File: src/rtl/router_merge_pkg.sv
// Shared types and helpers for the N-way NoC output merge.
package router_merge_pkg;
  typedef enum logic [0:0] {IDLE, WAIT_IN} merge_state_t;

  localparam int MODE_CTRL = 0;
  localparam int MODE_RR   = 1;
  localparam int MAX_IN    = 16;

  // Returns {found, index}: first valid channel at or after ptr, wrapping mod n.
  function automatic logic [4:0] rr_pick(input logic [MAX_IN-1:0] valid,
                                         input logic [3:0] ptr, input int n);
    logic [4:0] r;
    int idx;
    r = '0;
    for (int k = MAX_IN - 1; k >= 0; k--) begin
      if (k < n) begin
        idx = (int'(ptr) + k) % n;
        if (valid[idx]) r = {1'b1, 4'(idx)};
      end
    end
    return r;
  endfunction
endpackage

File: src/rtl/sync_fifo.sv
// Synchronous FIFO; push/pop are self-gated by full/empty, head reads as zero when empty.
module sync_fifo #(
  parameter int DATA_W = 11,
  parameter int DEPTH  = 4
) (
  input  logic                     clk,
  input  logic                     reset,
  input  logic                     push,
  input  logic                     pop,
  input  logic [DATA_W-1:0]        wdata,
  output logic [DATA_W-1:0]        rdata,
  output logic                     full,
  output logic                     empty,
  output logic [$clog2(DEPTH):0]   count
);
  localparam int AW = $clog2(DEPTH);

  logic [DATA_W-1:0] mem [DEPTH];
  logic [AW-1:0]     wr_ptr, rd_ptr;
  logic              do_push, do_pop;

  assign full    = (count == (AW+1)'(DEPTH));
  assign empty   = (count == '0);
  assign do_push = push && !full;
  assign do_pop  = pop && !empty;
  assign rdata   = empty ? '0 : mem[rd_ptr];

  always_ff @(posedge clk) begin
    if (reset) begin
      wr_ptr <= '0;
      rd_ptr <= '0;
      count  <= '0;
    end else begin
      if (do_push) wr_ptr <= wr_ptr + 1'b1;
      if (do_pop)  rd_ptr <= rd_ptr + 1'b1;
      case ({do_push, do_pop})
        2'b10:   count <= count + 1'b1;
        2'b01:   count <= count - 1'b1;
        default: count <= count;
      endcase
    end
  end

  always_ff @(posedge clk) begin
    if (do_push) mem[wr_ptr] <= wdata;
  end
endmodule

File: src/rtl/router_merge_nway_sync.sv
// N-input merge into an output FIFO, steered by control tokens (CTRL) or round-robin (RR).
module router_merge_nway_sync
  import router_merge_pkg::*;
#(
  parameter int NUM_IN  = 5,
  parameter int DATA_W  = 11,
  parameter int SEL_W   = 3,
  parameter int DEPTH   = 4,
  parameter int RR_MODE = 0
) (
  input  logic                     clk,
  input  logic                     reset,
  input  logic [NUM_IN*DATA_W-1:0] in_data,
  input  logic [NUM_IN-1:0]        in_valid,
  output logic [NUM_IN-1:0]        in_ready,
  input  logic [SEL_W-1:0]         ctrl_sel,
  input  logic                     ctrl_valid,
  output logic                     ctrl_ready,
  output logic [DATA_W-1:0]        out_data,
  output logic                     out_valid,
  input  logic                     out_ready,
  output logic                     sel_err,
  output logic [$clog2(DEPTH):0]   fifo_count
);
  localparam int IDX_W = $clog2(NUM_IN);

  logic              push, full, empty;
  logic [DATA_W-1:0] push_data;
  logic [IDX_W-1:0]  src;

  assign out_valid = !empty;

  always_comb begin
    push_data = '0;
    for (int i = 0; i < NUM_IN; i++)
      if (src == IDX_W'(i)) push_data = in_data[i*DATA_W +: DATA_W];
  end

  if (RR_MODE == MODE_RR) begin : g_rr
    logic [IDX_W-1:0] rr_ptr;
    logic [4:0]       pick;
    logic             unused_ok;

    assign pick       = rr_pick(MAX_IN'(in_valid), 4'(rr_ptr), NUM_IN);
    assign src        = IDX_W'(pick[3:0]);
    assign push       = pick[4] && !full;
    assign ctrl_ready = 1'b0;
    assign sel_err    = 1'b0;
    assign unused_ok  = ^{ctrl_sel, ctrl_valid, pick[3:0]};

    always_comb begin
      in_ready = '0;
      for (int i = 0; i < NUM_IN; i++) in_ready[i] = push && (src == IDX_W'(i));
    end

    always_ff @(posedge clk) begin
      if (reset)     rr_ptr <= '0;
      else if (push) rr_ptr <= (src == IDX_W'(NUM_IN - 1)) ? '0 : src + 1'b1;
    end
  end else begin : g_ctrl
    merge_state_t     state;
    logic [SEL_W-1:0] sel_q;
    logic             ctrl_rdy_q, sel_err_q;

    assign src        = IDX_W'(sel_q);
    assign ctrl_ready = ctrl_rdy_q;
    assign sel_err    = sel_err_q;

    // Ready to the selected input only; never looks at in_valid.
    always_comb begin
      in_ready = '0;
      for (int i = 0; i < NUM_IN; i++)
        in_ready[i] = (state == WAIT_IN) && !full && (src == IDX_W'(i));
    end
    assign push = |(in_ready & in_valid);

    always_ff @(posedge clk) begin
      if (reset) begin
        state      <= IDLE;
        sel_q      <= '0;
        ctrl_rdy_q <= 1'b0;
        sel_err_q  <= 1'b0;
      end else begin
        sel_err_q <= 1'b0;
        case (state)
          IDLE: begin
            ctrl_rdy_q <= 1'b1;
            if (ctrl_rdy_q && ctrl_valid) begin
              if ({1'b0, ctrl_sel} < (SEL_W+1)'(NUM_IN)) begin
                sel_q      <= ctrl_sel;
                state      <= WAIT_IN;
                ctrl_rdy_q <= 1'b0;
              end else begin
                sel_err_q <= 1'b1;
              end
            end
          end
          WAIT_IN: begin
            if (push) begin
              state      <= IDLE;
              ctrl_rdy_q <= 1'b1;
            end
          end
          default: state <= IDLE;
        endcase
      end
    end
  end

  sync_fifo #(.DATA_W(DATA_W), .DEPTH(DEPTH)) u_fifo (
    .clk   (clk),
    .reset (reset),
    .push  (push),
    .pop   (out_ready),
    .wdata (push_data),
    .rdata (out_data),
    .full  (full),
    .empty (empty),
    .count (fifo_count)
  );
endmodule

File: config.mk
export PLATFORM = ihp-sg13g2
export DESIGN_NAME = router_merge_nway_sync
export DESIGN_NICKNAME = d
export VERILOG_FILES = /design/src/rtl/router_merge_pkg.sv /design/src/rtl/sync_fifo.sv /design/src/rtl/router_merge_nway_sync.sv
export SDC_FILE = /design/constraint.sdc
export NUM_CORES = 1
export LEC_CHECK = 0
export ABC_AREA = 1
export BUFFER_PORTS_ARGS = -buffer_cell sg13g2_buf_2
export CAP_MARGIN = 10
export CORE_MARGIN = 20
export CORE_UTILIZATION = 50
export DETAILED_ROUTE_END_ITERATION = 12
export PLACE_DENSITY = 0.75
export SLEW_MARGIN = 15
export SYNTH_ARGS = -nofsm -noshare
export SYNTH_HDL_FRONTEND = slang
export SYNTH_SLANG_ARGS = --single-unit
export TNS_END_PERCENT = 1
File: constraint.sdc
create_clock -name clk -period 2.1 [get_ports clk]
set_clock_uncertainty 0.15 [all_clocks]
set_input_delay 0.42 -clock clk [delete_from_list [all_inputs] [get_ports clk]]
set_output_delay 0.42 -clock clk [all_outputs]
set_load 0.02 [all_outputs]
==> results of run 1 <==
==> per-stage QoR <==
step / setup WS [ns] / area [sq um] / hold WS (ns)
after floorplan: 0.503 / 6140 / 0.128
after global placement: 0.408 / 6930 / 0.140
after detailed placement: 0.334 / 6930 / 0.141
after CTS: 0.116 / 7350 / 0.0683
after global routing: 0.0110 / 7350 / 0.0482
final: 0.157 / 7350 / 0.0852
==> layer usage <==
metal | vias to the layer above | track usage, % | share of wire, %
Metal1 | 1614 | - | -
Metal2 | 1365 | 23.5 | 60
Metal3 | 88 | 10.9 | 35
Metal4 | 0 | 0.258 | 5.2
Metal5 | - | 0 | 0
==> state kept, by name, summed over array words and instances, names as in the netlist, named ones only <==
signal,count
u_fifo.wr_ptr,2
sel_err,1
ctrl_ready,1
u_fifo.rd_ptr,2
u_fifo.mem,44
g_ctrl.sel_q,3
u_fifo.count,3
g_ctrl.state,1
==> synthesized netlist by cell type (4+ instances only) <==
cell type	count
nand2_2	4
nor2b_1	4
inv_1	51
o21ai_1	59
mux2_1	11
nor2_1	10
buf_1	14
nor3_1	7
dfrbpq_1	59
a21oi_1	40
buf_2	6
a22oi_1	22
nand2_1	61
nor2_2	7
nand3_1	19
==> cell type report <==
| cell class | count | share of cell area, % |
|---|---|---|
| sequential | 59 | 39.3 |
| timing repair buffer | 112 | 13.2 |
| tie | 59 | 5.82 |
| clock inverter | 5 | 0.370 |
| clock buffer | 17 | 5.33 |
| inverter | 52 | 3.87 |
| multi-input combinational | 253 | 32.1 |
==> power breakdown <==
group / switching, W / total [W] / internal (W)
clock: 0.000319 / 0.000898 / 0.000579
combinational: 0.000553 / 0.000873 / 0.000320
sequential: 0.0000784 / 0.00187 / 0.00179
==> worst max-delay path by stage <==
stage / from / end / slack [ns]
floorplan: u_fifo.count[0] / u_fifo.mem[3][8] / 0.50
global placement: u_fifo.count[0] / u_fifo.mem[3][0] / 0.41
detailed placement: u_fifo.count[0] / u_fifo.mem[3][8] / 0.33
CTS: u_fifo.count[0] / out_data[9] / 0.12
global route: u_fifo.count[0] / out_data[9] / 0.01
finish: u_fifo.count[0] / out_data[10] / 0.16
==> critical path, cell delays in order, from the launching register on <==
cell and delay [ns]:
dfrbpq_1 0.23, nor2_2 0.10, inv_1 0.06, nor2_1 0.24, buf_1 0.22, a21oi_1 0.08, buf_2 0.12
==> cell families (layout without fill, tap and decap cells) <==
logic type | count (synthesis) | count (layout) | synth area share (%)
xor+xnor | 1 | 1 | 0.254
other cells | 1 | 59 | 0.127
flops | 59 | 59 | 50.5
buf+inv | 73 | 186 | 8.12
mux | 11 | 11 | 3.49
simple gates | 119 | 119 | 17.4
compound gates | 122 | 122 | 20.1
==> run metrics, run 1 <==
max-cap violations=0; Yosys top cell by area=dfrbpq_1; Reg2Reg Depth=10; Max FO, Critical Path=7; RSZ-0062 raised after global routing=no; final wirelength=12600 um; DIE WIDTH=147 um; Clock Sinks=59; Post-Synthesis Cell Area=5720 sq um; Post-CTS Setup Repair Bufs=0; post-layout util=67.6%; Area Overhead vs Synth=28.5%; die area=21600 sq um; via count=3067; DR iter-0 viols=168; Seq/Total Area, Yosys=50.5%; Clk Latency, worst-skew pair=0.33 ns; post-cts sizing count=0; Antenna diodes=0; Netlist cell types=25; drt first pass iters=4; Final Hold Viols=0; final slew viol count=0; # fillers=563; fin cells=557; Synth top area share=50.5%; Wirelength per Cell=22.6 um; Core ar.=10900 sq um; largest net degree at the start of global routing=17; commonest cells after routing, fill and taps aside=buf_2, nand2_1, o21ai_1, dfrbpq_1, tiehi; residual DRC count=0; Peak supply drop=0.0128 V; CTS max path bufs=2; Metal2 Wirelength=7490 um; initial antenna violation count=0; worst hold path class=input pin to register; max-fanout violation count=1; CP Class=register to output port; CTS buffer count=17; first-pass GRT wire length=19600 um; # rows=27; I/O Buffers=88; Worst R2R Setup Slack=0.33 ns; Static Leak=259 nW; Startpoint Class=register; commonest non-fill, non-tap cell in the layout=buf_2; Detail Route Metal3 WL=4440 um; RR Endpoint=u_fifo.mem[3][1]; routed length on Metal4=658 um; CP Data Arrival Time=1.37 ns; Slew HR=88.4%; flops & latches, synth=59; fin crit period=1.94 ns; Hold Crit Depth=2; setup TNS=0 ns; Clock transition at path regs=0.03 ns; PD cells=495 nW/um^2; fin crit share=92.5%; RR Startpoint=u_fifo.count[0]; Worst-Margin Slew=0.291 ns; storage element area=2890 sq um; Mapped Avg Cell Area=14.8 sq um; die height=147 um; status=finished, violations left; CTS tree=built; total track usage=8.24%; Starting Density=52.6%; grt total ovfl=0; post-DP HPWL=10300 um; post-DR vias/cell=5.51; CP Data Required Time=1.53 ns; predominant post-synthesis flop cell=dfrbpq_1; Well Taps=0; Final Wtd Congestion=0.498; Post-Synthesis Cells=386; CTS root buf=buf_4; Ports=89; nets=621; CTS H-tree lvls=4; Post-CTS Hold Buffers=0; Overall Power=0.00364 W; f_max=0.515 GHz; DP Cell Count=535; number of global-route vias before repair=3053; Area contributors post-synth=dfrbpq_1, o21ai_1, nand2_1, a21oi_1, inv_1; Setup Viol. Count Final=0; Setup crit end kind=output port; share of cells above drive strength 1=21.9%; Syn. warnings=1; post-route ant nets=0; failing checks=fanout limit; Multi-input gate area=2360 sq um; worst hold start=reset; Hold Path Sink=u_fifo.rd_ptr[0]
Note: power is estimated with default switching activity, not from simulation.
==> inputs of run 2 (changes only) <==
Settings changed: CORE_MARGIN 20 to 17, PLACE_DENSITY 0.75 to 0.86.
Clock period 2.1 ns to 2.34 ns, I/O delays scaled along.
==> run 2 against run 1 <==
Net effect:
- the run still ends with fanout limit unresolved
- via count decreased by 1.4%
- sequential cell count unchanged
- worst hold slack improved by 0.054 ns
- critical endpoint is now out_data[5]
- largest power group unchanged
- highest routed layer is now Metal5
==> run metrics, run 2 (same netlist as run 1, synthesis figures left out) <==
Multi-input gate area=2360 sq um (unchanged); Core ar.=10900 sq um (unchanged); fin crit share=88.3%; Metal2 Wirelength=7070 um (was 7490 um); Setup crit end kind=output port (unchanged); via count=3025 (was 3067); Post-CTS Setup Repair Bufs=0 (unchanged); max-fanout violation count=1 (unchanged); Max FO, Critical Path=8 (was 7); Startpoint Class=register (unchanged); max reg flops=44 (unchanged); CP Data Required Time=1.72 ns (was 1.53 ns); Antenna diodes=0 (unchanged); nets=622 (was 621); # fillers=545 (was 563); drt first pass iters=4 (unchanged); DR iter-0 viols=174 (was 168); Post-CTS Hold Buffers=0 (unchanged); storage element area=2890 sq um (unchanged); post-layout util=67.7% (was 67.6%); worst hold path class=input pin to register (unchanged); Ports=89 (unchanged); post-cts sizing count=0 (unchanged); Static Leak=261 nW (was 259 nW); post-DP HPWL=9930 um (was 10300 um); Slew HR=85.8% (was 88.4%); Place WS=0.569 ns (was 0.334 ns); largest reg by FF count=u_fifo.mem (unchanged); Clock transition at path regs=0.03 ns (about the same); Clock Sinks=59 (unchanged); Worst-Margin Slew=0.357 ns (was 0.291 ns); CP Data Arrival Time=1.45 ns (was 1.37 ns); RSZ-0062 raised after global routing=no (unchanged); Detail Route Metal3 WL=4180 um (was 4440 um); post-DR vias/cell=5.42 (was 5.51); I/O Buffers=88 (unchanged); routed length on Metal4=824 um (was 658 um); Setup Viol. Count Final=0 (unchanged); worst setup margin=0.274 ns (was 0.157 ns); PD cells=445 nW/um^2 (was 495 nW/um^2); final slew viol count=0 (unchanged); Final Hold Viols=0 (unchanged); share of cells above drive strength 1=22.0% (was 21.9%); f_max=0.484 GHz; CTS H-tree lvls=4 (unchanged); # rows=27 (unchanged); initial antenna violation count=0 (unchanged); max-cap violations=0 (unchanged); commonest non-fill, non-tap cell in the layout=buf_2 (unchanged); status=finished, violations left (unchanged); commonest cells after routing, fill and taps aside=buf_2, nand2_1, o21ai_1, dfrbpq_1, tiehi (unchanged); die area=19900 sq um (was 21600 sq um); die height=141 um (was 147 um); CTS root buf=buf_4 (unchanged); Final Wtd Congestion=0.486 (was 0.498); DIE WIDTH=141 um (was 147 um); CTS buffer count=17 (unchanged); largest net degree at the start of global routing=17 (unchanged); number of global-route vias before repair=3028 (was 3053); Peak supply drop=0.00727 V (was 0.0128 V); post-route ant nets=0 (unchanged); residual DRC count=0 (unchanged); CTS max path bufs=2 (unchanged); Well Taps=0 (unchanged); CP Class=register to output port (unchanged); failing checks=fanout limit (unchanged); Wirelength per Cell=21.7 um (was 22.6 um); fin crit period=2.07 ns; setup TNS=0 ns (unchanged); grt total ovfl=0 (unchanged); Clk Latency, worst-skew pair=0.32 ns (was 0.33 ns); first-pass GRT wire length=19300 um (was 19600 um); final wirelength=12100 um (was 12600 um); CTS tree=built (unchanged); Starting Density=52.6% (unchanged); Area Overhead vs Synth=28.7% (was 28.5%); total track usage=8.72% (was 8.24%); Overall Power=0.00328 W (was 0.00364 W); top flop regs=u_fifo.mem (44), g_ctrl.sel_q (3), u_fifo.count (3) (unchanged)
-- run 2: per-layer routing --
metal	GRT usage (%)	up-vias	part of all wire, %
Metal1	-	1617	-
Metal2	24.9	1297	58
Metal3	11.5	105	34
Metal4	0	6	6.8
Metal5	0	-	0.41
-- run 2: through the flow --
stage	hold slack, ns	instances	area [sq um]
5_1_grt	0.116	558	7360
2_1_floorplan	0.128	444	6140
3_5_place_dp	0.143	536	6940
4_1_cts	0.124	558	7360
6_report	0.140	558	7360
3_3_place_gp	0.138	536	6940
-- run 2: where the power goes --
group | switching [W] | internal [W]
clock network | 0.000296 | 0.000520
logic | 0.000489 | 0.000289
registers | 0.0000726 | 0.00161
-- run 2: worst paths after layout --
kind                     from          endpoint  slack, ns  cells after the start
max                  register       out_data[5]       0.27                      7
min                     reset  u_fifo.rd_ptr[0]       0.14                      2
min reg2reg  u_fifo.mem[0][8]  u_fifo.mem[0][8]       0.15                      2
max reg2reg   g_ctrl.sel_q[2]  u_fifo.mem[1][5]       0.59                     13
-- run 2: layout make-up --
cell class                      instances  area share [%]
Timing Repair Buffer                  113            13.3
Multi-Input combinational cell        253            32.0
Sequential cell                        59            39.3
Inverter                               52            3.87
Clock buffer                           17            5.32
Tie cell                               59            5.82
Clock inverter                          5           0.370
-- run 2: critical path, cell delays in order, from the launching register on --
cell      delay [ns]
dfrbpq_1        0.23
buf_1           0.16
buf_1           0.17
buf_1           0.20
a21oi_1         0.13
o21ai_1         0.06
a21oi_1         0.08
buf_2           0.11
==> inputs of run 3 (changes only) <==
Settings changed: ABC_AREA 1 to 0, PLACE_DENSITY 0.86 to 0.85, SLEW_MARGIN 15 to 20.
==> run 3 against run 2 <==
Net effect:
- the run still ends with fanout limit unresolved
- routed wire length rose by 3.8%
- first-iteration DRC count rose by 13%
- fmax rose by 3.3%
- global-route usage barely moved
- clock-buffer cell count did not move
- critical path type unchanged
- clock power fell by 1%
- highest routed layer is now Metal4
- synthesized cell count fell by 28%
- sequential cell count did not move
==> run metrics, run 3 <==
status=finished, violations left (unchanged); failing checks=fanout limit (unchanged); DR iter-0 viols=197 (was 174); nets=513 (was 622); Finished Cell Area=7440 sq um (was 7360 sq um); Wirelength per Cell=28.0 um (was 21.7 um); initial antenna violation count=0 (unchanged); fin crit period=2.00 ns (was 2.07 ns); Clk Latency, worst-skew pair=0.33 ns (was 0.32 ns); Area Overhead vs Synth=27.8% (was 28.7%); Worst R2R Setup Slack=0.59 ns (about the same); RSZ-0062 raised after global routing=no (unchanged); post-layout util=65.3% (was 67.7%); f_max=0.500 GHz (was 0.484 GHz); largest reg by FF count=u_fifo.mem (unchanged); Worst-Margin Slew=0.536 ns (was 0.357 ns); Post-Synthesis Cell Area=5820 sq um (was 5720 sq um); Startpoint Class=register (unchanged); Slew HR=78.6% (was 85.8%); Hold Crit Depth=2 (unchanged); max-fanout violation count=1 (unchanged); Clock transition at path regs=0.03 ns (about the same); Yosys top cell by area=dfrbpq_1 (unchanged); final wirelength=12600 um (was 12100 um); setup TNS=0 ns (unchanged); DIE WIDTH=142 um (was 141 um); Max FO, Critical Path=7 (was 8); RR Startpoint=g_ctrl.sel_q[2] (unchanged); Seq/Total Area, Yosys=49.7% (was 50.5%); CP peak stage delay=0.45 ns (was 0.23 ns); Antenna diodes=0 (unchanged); Final Wtd Congestion=0.527 (was 0.486); fin crit share=85.5% (was 88.3%); die area=20100 sq um (was 19900 sq um); Mapped Avg Cell Area=21.1 sq um (was 14.8 sq um); commonest cells after routing, fill and taps aside=buf_2, mux2_1, dfrbpq_1, tiehi, o21ai_1 (was buf_2, nand2_1, o21ai_1, dfrbpq_1, tiehi); I/O Buffers=88 (unchanged); predominant post-synthesis flop cell=dfrbpq_1 (unchanged); worst hold path class=register to register (was input pin to register); CTS root buf=buf_4 (unchanged); residual DRC count=0 (unchanged); drt first pass iters=4 (unchanged); # rows=28 (was 27); die height=142 um (was 141 um); post-route ant nets=0 (unchanged); post-DP HPWL=10200 um (was 9930 um); first-pass GRT wire length=19000 um (was 19300 um); Overall Power=0.00313 W (was 0.00328 W); grt total ovfl=0 (unchanged); via count=2591 (was 3025); Post-CTS Hold Buffers=0 (unchanged); worst hold start=u_fifo.mem[2][8] (was reset); Final Hold Viols=0 (unchanged); CP Data Required Time=1.72 ns (about the same); Peak supply drop=0.00470 V (was 0.00727 V); total track usage=8.73% (was 8.72%); PD cells=422 nW/um^2 (was 445 nW/um^2); Post-Synthesis Cells=276 (was 386); Synth top area share=49.7% (was 50.5%); max-cap violations=0 (unchanged); Synth top cells by count=mux2_1, dfrbpq_1, o21ai_1 (was nand2_1, dfrbpq_1, o21ai_1); CTS H-tree lvls=4 (unchanged); CP cell instances=nor3_1, buf_1, nor2b_1, buf_2 (was buf_1, buf_1, buf_1, a21oi_1, o21ai_1, a21oi_1, buf_2); Hold Path Sink=u_fifo.mem[2][8] (was u_fifo.rd_ptr[0]); CTS buffer count=17 (unchanged); Starting Density=51.1% (was 52.6%); Netlist cell types=27 (was 25); post-cts sizing count=0 (unchanged); flops & latches, synth=59 (unchanged); number of global-route vias before repair=2686 (was 3028); CP Data Arrival Time=1.38 ns (was 1.45 ns); max reg flops=44 (unchanged); share of cells above drive strength 1=24.7% (was 22.0%); Static Leak=291 nW (was 261 nW); top-count cell post-synth=mux2_1 (was nand2_1); Post-CTS Setup Repair Bufs=0 (unchanged); Syn. warnings=1 (unchanged); Well Taps=0 (unchanged); post-DR vias/cell=5.77 (was 5.42); Ports=89 (unchanged); worst setup margin=0.339 ns (was 0.274 ns); commonest non-fill, non-tap cell in the layout=buf_2 (unchanged); Place WS=0.454 ns (was 0.569 ns); CTS tree=built (unchanged); Reg2Reg Depth=5 (was 13); Area contributors post-synth=dfrbpq_1, mux2_1, mux4_1, o21ai_1, nor2b_1 (was dfrbpq_1, o21ai_1, nand2_1, a21oi_1, inv_1); slowest stage cell, crit path=nor3_1 (was dfrbpq_1); Setup Viol. Count Final=0 (unchanged); largest net degree at the start of global routing=17 (unchanged); top flop regs=u_fifo.mem (44), g_ctrl.sel_q (3), u_fifo.count (3) (unchanged); Setup crit end kind=output port (unchanged); CP Class=register to output port (unchanged); Core ar.=11400 sq um (was 10900 sq um); Area after DPL=7020 sq um (was 6940 sq um); final slew viol count=0 (unchanged); RR Endpoint=u_fifo.mem[3][10] (was u_fifo.mem[1][5]); CTS max path bufs=2 (unchanged); Clock Sinks=59 (unchanged)
## run 3: cell types whose count changed after synthesis, sizes merged, moves of 3 or more
cell	previous run	this run
and2	0	5
a21oi	41	8
o21ai	59	20
nand2	65	15
nor2b	6	17
inv	52	8
a22oi	22	13
nand4	1	4
nand3	19	2
mux2	11	61
buf	21	16
nor2	17	14
mux4	0	13
## run 3: critical path: cells and delay by family (launching register included)
family / cells / cell delay (ns)
AND/OR/NAND/NOR: 2 / 0.51
flip-flops: 1 / 0.22
buffers and inverters: 2 / 0.31
## run 3: report_power, final
part           internal (W)  total, W  switching [W]
clock network      0.000520  0.000804       0.000284
logic              0.000403  0.000695       0.000292
registers           0.00157   0.00164      0.0000702
## run 3: layer usage
layer / track usage, % / up-vias / wire length, um
Metal5: 0 / - / 0
Metal4: 0.440 / 0 / 509
Metal1: - / 1350 / -
Metal2: 23.4 / 1168 / 7220
Metal3: 12.4 / 73 / 4850
## run 3: how the worst max path moves through the flow
stage / start / to / slack (ns) / cells past startpoint
CTS: u_fifo.count[1] / out_data[9] / 0.30 / 4
global route: u_fifo.count[1] / out_data[10] / 0.16 / 4
detailed placement: in_valid[2] / u_fifo.mem[3][5] / 0.45 / 6
global placement: in_valid[1] / u_fifo.mem[0][5] / 0.54 / 6
finish: u_fifo.count[1] / out_data[0] / 0.34 / 4
floorplan: register / out_data[0] / 0.76 / 3
## run 3: cell families after synthesis
kind of cell / synth area share [%]
muxes: 27.5
and+or+nand+nor: 10.8
DFF: 49.7
AOI/OAI and AO/OA: 6.79
buffers and inverters: 3.87
xor gates and xnor gates: 1.25
other: 0.125
## run 3: final cells by class
| cell class | count | area, sq um |
|---|---|---|
| inverters | 8 | 43.5 |
| clock inverters | 5 | 27.2 |
| tie cells | 59 | 428 |
| clock buffers | 17 | 392 |
| repair buffers | 109 | 958 |
| fillers | 566 | 3940 |
| multi-input cells | 192 | 2700 |
| flip-flops and latches | 59 | 2890 |
## run 3: stage by stage
step / instances / hold slack [ns]
6_report: 449 / 0.143
5_1_grt: 449 / 0.152
4_1_cts: 449 / 0.142
3_5_place_dp: 427 / 0.132
3_3_place_gp: 427 / 0.124
2_1_floorplan: 334 / 0.112
